<file path="src/rtl/me_pkg.sv">
// rtl/me_pkg.sv - shared types and geometry constants for the Me_engine load controller
package me_pkg;

  typedef enum logic [2:0] {
    LOAD_CUR,
    LOAD_REF,
    GO,
    WAIT,
    RESULT
  } state_t;

  localparam int PIX_W     = 8;
  localparam int PACK      = 8;
  localparam int CUR_DIM   = 16;
  localparam int REF_DIM   = 32;
  localparam int MV_W      = 8;
  localparam int WORD_W    = PIX_W * PACK;
  localparam int CUR_WORDS = CUR_DIM * CUR_DIM / PACK;
  localparam int REF_WORDS = REF_DIM * REF_DIM / PACK;

endpackage

</file>
<file path="src/rtl/me_pix_packer.sv">
// rtl/me_pix_packer.sv - packs accepted pixels LSB-first into words, one-cycle word_valid pulse
module me_pix_packer
  import me_pkg::*;
(
  input  logic              clk,
  input  logic              reset,
  input  logic              pix_accept,
  input  logic [PIX_W-1:0]  pix_data,
  output logic              word_start,
  output logic              word_last,
  output logic              word_valid,
  output logic [WORD_W-1:0] word_data
);

  localparam int IDX_W = $clog2(PACK);
  localparam logic [IDX_W-1:0] IDX_LAST = IDX_W'(PACK - 1);

  logic [IDX_W-1:0]        idx;
  logic [WORD_W-PIX_W-1:0] acc;

  assign word_start = (idx == '0);
  assign word_last  = pix_accept && (idx == IDX_LAST);

  // The final pixel bypasses acc so the full word is registered in the same cycle.
  always_ff @(posedge clk or posedge reset) begin
    if (reset) begin
      idx        <= '0;
      acc        <= '0;
      word_valid <= 1'b0;
      word_data  <= '0;
    end else begin
      word_valid <= 1'b0;
      if (pix_accept) begin
        if (idx == IDX_LAST) begin
          word_data  <= {pix_data, acc};
          word_valid <= 1'b1;
          idx        <= '0;
        end else begin
          acc[idx*PIX_W +: PIX_W] <= pix_data;
          idx                     <= idx + 1'b1;
        end
      end
    end
  end

endmodule

</file>
<file path="src/rtl/me_load_ctrl.sv">
// rtl/me_load_ctrl.sv - loads Me_engine cur/ref memories, starts search, returns mv (opt: ME_LOAD_PERF_EN)
module me_load_ctrl
  import me_pkg::*;
(
  input  logic              clk,
  input  logic              reset,
  input  logic [1:0]        range_in,
  input  logic              pix_valid,
  input  logic [PIX_W-1:0]  pix_data,
  output logic              pix_ready,
  output logic [4:0]        address_write_cur,
  output logic [WORD_W-1:0] data_write_cur,
  output logic              write_enable_cur,
  output logic [6:0]        address_write_ref,
  output logic [WORD_W-1:0] data_write_ref,
  output logic              write_enable_ref,
  output logic [1:0]        r,
  output logic              go,
  input  logic              done,
  input  logic [MV_W-1:0]   m_i,
  input  logic [MV_W-1:0]   m_j,
  output logic              mv_valid,
  input  logic              mv_ready,
  output logic [MV_W-1:0]   mv_i,
  output logic [MV_W-1:0]   mv_j,
  output logic [15:0]       blk_cnt
`ifdef ME_LOAD_PERF_EN
  ,
  output logic [15:0]       search_cycles
`endif
);

  localparam logic [6:0] CUR_LAST = 7'(CUR_WORDS - 1);
  localparam logic [6:0] REF_LAST = 7'(REF_WORDS - 1);

  state_t              state, state_nxt;
  logic                load_nxt;
  logic                pix_accept;
  logic                word_start, word_last, word_valid;
  logic [WORD_W-1:0]   word_data;
  logic [6:0]          wcnt;
  logic [6:0]          wr_addr;
  logic                wr_is_ref;

  assign pix_accept = pix_valid && pix_ready;

  me_pix_packer u_packer (
    .clk        (clk),
    .reset      (reset),
    .pix_accept (pix_accept),
    .pix_data   (pix_data),
    .word_start (word_start),
    .word_last  (word_last),
    .word_valid (word_valid),
    .word_data  (word_data)
  );

  always_ff @(posedge clk or posedge reset) begin
    if (reset) state <= LOAD_CUR;
    else       state <= state_nxt;
  end

  // Phase changes on the last pixel, not on its write, so LOAD_REF accepts with no bubble.
  always_comb begin
    state_nxt = state;
    case (state)
      LOAD_CUR: if (word_last && wcnt == CUR_LAST) state_nxt = LOAD_REF;
      LOAD_REF: if (word_last && wcnt == REF_LAST) state_nxt = GO;
      GO:       state_nxt = WAIT;
      WAIT:     if (done) state_nxt = RESULT;
      RESULT:   if (mv_ready) state_nxt = LOAD_CUR;
      default:  state_nxt = LOAD_CUR;
    endcase
  end

  always_comb begin
    load_nxt = (state_nxt == LOAD_CUR) || (state_nxt == LOAD_REF);
    mv_valid = (state == RESULT);
  end

  // pix_ready is registered so it reads 0 while reset is held.
  always_ff @(posedge clk or posedge reset) begin
    if (reset) begin
      pix_ready <= 1'b0;
      wcnt      <= '0;
      wr_addr   <= '0;
      wr_is_ref <= 1'b0;
      r         <= '0;
      go        <= 1'b0;
      mv_i      <= '0;
      mv_j      <= '0;
      blk_cnt   <= '0;
    end else begin
      pix_ready <= load_nxt;
      go        <= (state == GO);
      if (word_last) begin
        wr_addr   <= wcnt;
        wr_is_ref <= (state == LOAD_REF);
        if ((state == LOAD_CUR && wcnt == CUR_LAST) || (state == LOAD_REF && wcnt == REF_LAST))
          wcnt <= '0;
        else
          wcnt <= wcnt + 7'd1;
      end
      if (state == LOAD_CUR && pix_accept && word_start && wcnt == '0)
        r <= range_in;
      if (state == WAIT && done) begin
        mv_i <= m_i;
        mv_j <= m_j;
      end
      if (state == RESULT && mv_ready)
        blk_cnt <= blk_cnt + 16'd1;
    end
  end

  assign address_write_cur = wr_addr[4:0];
  assign address_write_ref = wr_addr;
  assign data_write_cur    = word_data;
  assign data_write_ref    = word_data;
  assign write_enable_cur  = word_valid && !wr_is_ref;
  assign write_enable_ref  = word_valid && wr_is_ref;

`ifdef ME_LOAD_PERF_EN
  logic [15:0] perf_cnt;

  // Cleared while go is being launched, so the go cycle itself counts as distance 0.
  always_ff @(posedge clk or posedge reset) begin
    if (reset) begin
      perf_cnt      <= '0;
      search_cycles <= '0;
    end else begin
      if (state == GO)
        perf_cnt <= '0;
      else if (state == WAIT && perf_cnt != 16'hFFFF)
        perf_cnt <= perf_cnt + 16'd1;
      if (state == WAIT && done)
        search_cycles <= perf_cnt;
    end
  end
`endif

endmodule
</file>
<file path="config.mk">
export PLATFORM = ihp-sg13g2
export DESIGN_NAME = me_load_ctrl
export DESIGN_NICKNAME = d
export VERILOG_FILES = /design/src/rtl/me_pkg.sv /design/src/rtl/me_pix_packer.sv /design/src/rtl/me_load_ctrl.sv
export SDC_FILE = /design/constraint.sdc
export NUM_CORES = 1
export LEC_CHECK = 0
export ABC_AREA = 0
export BUFFER_PORTS_ARGS = -buffer_cell sg13g2_buf_2
export CAP_MARGIN = 15
export CORE_MARGIN = 25
export CORE_UTILIZATION = 48
export DETAILED_ROUTE_END_ITERATION = 8
export PLACE_DENSITY = 0.78
export SYNTH_ARGS = -nofsm -noshare
export SYNTH_HDL_FRONTEND = slang
export SYNTH_SLANG_ARGS = --single-unit
</file>
<file path="constraint.sdc">
create_clock -name clk -period 4 [get_ports clk]
set_input_delay 0.8 -clock clk [delete_from_list [all_inputs] [get_ports clk]]
set_output_delay 0.8 -clock clk [all_outputs]
set_load 0.005 [all_outputs]
</file>
* Word level (Yosys, flattened, before mapping)
Cells that the tools add are included.
** Word-level totals
- Register bits :: 178
- Input port bits :: 31
- Output and inout bits :: 179
- Word-level logic and storage cells :: 61
** Operators by class
- Add/sub/neg operators :: 4
- Eq/ne operators :: 8
- Shift-type cells :: 2
- Multiplexer cells :: 10
- Bitwise operators :: 1
- Reductions and logical operators :: 22
** Operator list (count)
- bitwise mux 56 bit :: 1
- variable shift 8 x 34 -> 56 bit (first input constant) :: 1
- variable part select 8 x 34 -> 56 bit :: 1
- negator 6 -> 34 bit :: 1
- adder 16 x 1 -> 16 bit (second input constant) :: 1
- two-way mux 3 bit :: 5
- case mux 3 bit (5 select lines) :: 1
- logical AND 1 bit :: 13
- logical NOT 3 bit :: 3
- adder 7 x 1 -> 7 bit (second input constant) :: 1
- equality test 7 x 5 -> 1 bit (second input constant) :: 1
- equality test 7 bit (second input constant) :: 1
- logical NOT 7 bit :: 1
- two-way mux 7 bit :: 1
- equality test 3 x 1 -> 1 bit (second input constant) :: 2
- equality test 3 x 2 -> 1 bit (second input constant) :: 2
- equality test 3 bit (second input constant) :: 2
- AND reduction 2 bit :: 2
- adder 3 x 1 -> 3 bit (second input constant) :: 1
- logical OR 1 bit :: 2
- two-way mux 1 bit :: 2
- logical NOT 1 bit :: 1
- NOT 1 bit :: 1

* Longest topological paths before layout
- Word-level depth :: 7
- Mapped depth :: 7
- Gate-level depth less buffers :: 5

* Modules after synthesis
Synthesis repeated with hierarchy kept, for this count alone.
** Second synthesis, totals
- Cells, all modules :: 516
- Area, all modules :: 13417.4 um2
** Modules (own cells, without submodules)
- me_pix_packer :: instances 1, cells each 275, area an instance 8799.8 um2
- me_load_ctrl :: instances 1, cells each 241, area an instance 4617.6 um2

* Worst setup path before layout
No wires, ideal clock.
- Kind :: input port to flip-flop
- Start :: input port pix_valid
- End :: register wr_addr[6], in the netlist address_write_ref[6]
- Data arrival time :: 1490 ps
- Slack :: 2388 ps
- Cell stages on the path :: 6
- Buffers on the path :: 3
- Cell sequence :: nand3_1 > nor2_1 > buf_2 > buf_8 > buf_2 > mux2_1
** On the way
- Cells in the longest elaborated chain, start to end :: 2
** Ends and longest elaborated chain
- start, declared :: RTL line me_load_ctrl.sv:8 : input logic pix_valid,
- logical AND 1 bit :: RTL line me_load_ctrl.sv:45 : assign pix_accept = pix_valid && pix_ready;
- logical AND 1 bit :: RTL line me_pix_packer.sv:22 : assign word_last = pix_accept && (idx == IDX_LAST);
- end signal, assigned :: RTL line me_load_ctrl.sv:97 : wr_addr <= wcnt;
- end, declared :: RTL line me_load_ctrl.sv:42 : logic [6:0] wr_addr;
Every way passes these cells.
A chain may end at the register's enable or synchronous reset.

* Final worst setup path
- Start :: input port pix_valid
- End :: register u_packer.word_data[31]
** On the way
- Cells in the longest elaborated chain, start to end :: 2
** Ends and longest elaborated chain
- logical AND 1 bit :: RTL line me_load_ctrl.sv:45
- AND reduction 2 bit (no line)
- end signal, assigned :: RTL line me_pix_packer.sv:35 : word_data <= {pix_data, acc};
- end, declared :: RTL line me_pix_packer.sv:12 : output logic [WORD_W-1:0] word_data
Every way passes these cells.

==> flow_summary.ini <==
[run_status]
outcome = complete, but fails checks
violations = max-fanout violations

[floorplanning]
core_area_mm2 = 0.0269
dieWidth_um = 216
io_pins = 210
initial_utilization_pct = 49.4
floorplan.tapcells = 0
die_h_um = 216
die_area_mm2 = 0.0468
fp-row-count = 43

[timing]
worstMarginPinSlew_ns = 0.712
fanout_violations = 1
count_of_final_max_slew_check_failures = 0
relSlewSlack_pct = 71.6
timing_hold_violations_final = 0
finalSetupViolCount = 0
final_min_period_over_clock_period_pct = 52.7
timing.final.crit_period_ns = 2.11
max_clock_freq_ghz = 0.475
timing.setup.tns_ns = 0
hold-worst-slack_ns = 0.289
worst_clock_skew_ns = 0.00939
rsz0062_at_grt = no

[clocking]
numClockSinks = 178
clock_latency_ns = 0.37
post_cts.repair.setup_buffers = 0
clkTransAtPathRegs_ns = 0.03
postCtsHoldBufs = 0
htree_num_levels = 5
cts.repair.resized = 0
ctsLongestPathBuffers = 3
cts_root_buffer = sg13g2_buf_8
cts-buffers-inserted = 49
clock_tree_from_tritoncts = done

[finish]
postLayoutCoreUtil_pct = 60.5
fill_cells = 1227
layout.nets = 768
post_route_cells_drive_above_1_share_pct = 34.8
synthToLayoutAreaGrowth_pct = 22.4
antenna_cells = 0
final_design_area_no_fill_mm2 = 0.0163

[logic_synthesis]
synth.cell_area_mm2 = 0.0133
postSynthNetCount = 564
netlist_instances = 533
synthTopCellsByArea = sg13g2_dfrbpq_1, sg13g2_mux2_1, sg13g2_buf_1
synthDistinctLibCells = 27
synth_sequential_area_ratio_pct = 65.6
synth-seq-cells = 178
avg_inst_size_synth_um2 = 24.9
yosys_warnings = 1
netlist.area_leader.share_pct = 65.6
synth.largest_area_cell = sg13g2_dfrbpq_1

[worst_setup_path]
worst_setup_path_end_kind = register
critical_path.max_fanout = 8
r2r.worst_path.cells = 6
cp.required_ns = 4.25
ff_to_ff_start = pix_ready
worstReg2RegEnd = u_packer.word_data[31]
crit_type = in -> reg
startpoint = pix_valid
crit_end = u_packer.word_data[31]
start_kind = input pin
r2r_slack_ns = 2.16
worst_ep_arrival_time_ns = 2.35

[drt]
drt_first_iter_violations = 195
vias_per_cell = 5.87
wire_per_inst_um = 34.6
vias = 4400
drt_pass1_iterations = 4
remaining_design_rule_violation_count = 0
routed_wl_mm = 25.9
route.antenna.remaining_nets = 0

[power]
vdd_drop_max_uv = 5060
post-layout-total-power_w = 0.00660
power_density_mw_per_mm2 = 406
p_leak_nw = 810

[grt]
global_route.overflow_total = 0
grt_pass1_vias = 4812
grt_antenna_before_repair = 0
global_route.usage.total_pct = 7.26
grt_max_degree = 17
grt_first_pass_wirelength_mm = 38.1

[placement]
io_buffers = 209
gp_congestion = 0.574
placement.cell_area_mm2 = 0.0147
dp_hpwl_mm = 20.0

[hold_path]
hold_path_class = reg -> reg

[flow_run]
drv.max_cap_violation_count = 0
[critical path: stages]
cell and delay [ns]:
sg13g2_buf_2 0.08, sg13g2_nand3_1 0.16, sg13g2_nor2_1 0.34, sg13g2_buf_1 0.28
sg13g2_buf_1 0.24, sg13g2_buf_1 0.24, sg13g2_mux2_1 0.21
[final cells by class]
| cell class | count | area, um^2 | area share [%] |
|---|---|---|---|
| Clock buffer | 49 | 1500 | 9.24 |
| Sequential cell | 178 | 8720 | 53.6 |
| Clock inverter | 14 | 76.2 | 0.468 |
| Timing Repair Buffer | 252 | 2210 | 13.6 |
| Multi-Input combinational cell | 249 | 3720 | 22.9 |
| Inverter | 7 | 39.9 | 0.245 |
[layout by cell type, fill, tap and decap left out, types with 4 or more instances in the layout]
| cell | synthesis | layout |
|---|---|---|
| sg13g2_mux2_1 | 146 | 146 |
| sg13g2_o21ai_1 | 4 | 4 |
| sg13g2_buf_8 | 4 | 33 |
| sg13g2_nand3_1 | 11 | 11 |
| sg13g2_buf_1 | 83 | 43 |
| sg13g2_nor2_1 | 10 | 10 |
| sg13g2_inv_1 | 7 | 20 |
| sg13g2_nand2_1 | 15 | 15 |
| sg13g2_nand2b_1 | 5 | 5 |
| sg13g2_dfrbpq_1 | 178 | 178 |
| sg13g2_buf_16 | 0 | 16 |
| sg13g2_xnor2_1 | 22 | 22 |
| sg13g2_nand4_1 | 7 | 7 |
| sg13g2_buf_2 | 11 | 209 |
| sg13g2_nor3_1 | 5 | 5 |
| sg13g2_nor2b_1 | 5 | 5 |
[routing by layer]
metal	track usage, %	wire length (um)
Metal4	0	133
Metal3	12.6	12600
Metal2	16.9	13100
Metal5	0	0
[stage by stage]
stage          setup WS, ns  instances
4_1_cts                1.91        749
3_3_place_gp           1.60        686
6_report               1.89        749
5_1_grt                1.73        749
3_5_place_dp           1.52        686
2_1_floorplan          1.45        533
[where the power goes]
part	internal [W]	total, W	switching (W)
Sequential	0.00334	0.00366	0.000314
Clock	0.00120	0.00175	0.000556
Combinational	0.000761	0.00119	0.000429
[flip-flops by register name (all words and copies together), names as in the netlist, 7 cells and up]
signal and flops:
blk_cnt 16, mv_j 8, mv_i 8, u_packer.word_data 64, u_packer.acc 56, wcnt 7
address_write_ref 7
[synthesized netlist by cell type]
cell and instances:
sg13g2_and3_1 1, sg13g2_or2_2 1, sg13g2_o21ai_1 4, sg13g2_mux2_1 146
sg13g2_nand3b_1 1, sg13g2_nor2b_1 5, sg13g2_nand3_1 11, sg13g2_a21oi_1 3
sg13g2_a21o_1 1, sg13g2_inv_1 7, sg13g2_xor2_1 3, sg13g2_buf_1 83
sg13g2_nor4_2 1, sg13g2_and4_1 1, sg13g2_nand2_1 15, sg13g2_nand4_1 7
sg13g2_or2_1 1, sg13g2_buf_2 11, sg13g2_nand2b_1 5, sg13g2_xnor2_1 22
sg13g2_and2_1 3, sg13g2_dfrbpq_1 178, sg13g2_nor2_1 10, sg13g2_nor3_1 5
sg13g2_buf_8 4, sg13g2_nor4_1 3, sg13g2_buf_4 1
[worst min-delay path by stage]
stage,slack [ns],cells past startpoint,to,startpoint
finish,0.29,1,blk_cnt[15],blk_cnt[15]
global route,0.31,1,blk_cnt[15],blk_cnt[15]
CTS,0.30,1,blk_cnt[15],blk_cnt[15]
detailed placement,0.28,1,blk_cnt[15],blk_cnt[15]
global placement,0.27,1,blk_cnt[15],blk_cnt[15]
floorplan,0.27,1,blk_cnt[15],blk_cnt[15]
[cells by family after synthesis]
group | Yosys count | share of synthesized area [%]
mux | 146 | 19.9
compound gates | 8 | 0.573
flops | 178 | 65.6
buf+inv | 106 | 6.39
simple gates | 70 | 4.78
xor+xnor | 25 | 2.73
No activity file was read; power rests on OpenSTA's default activity.
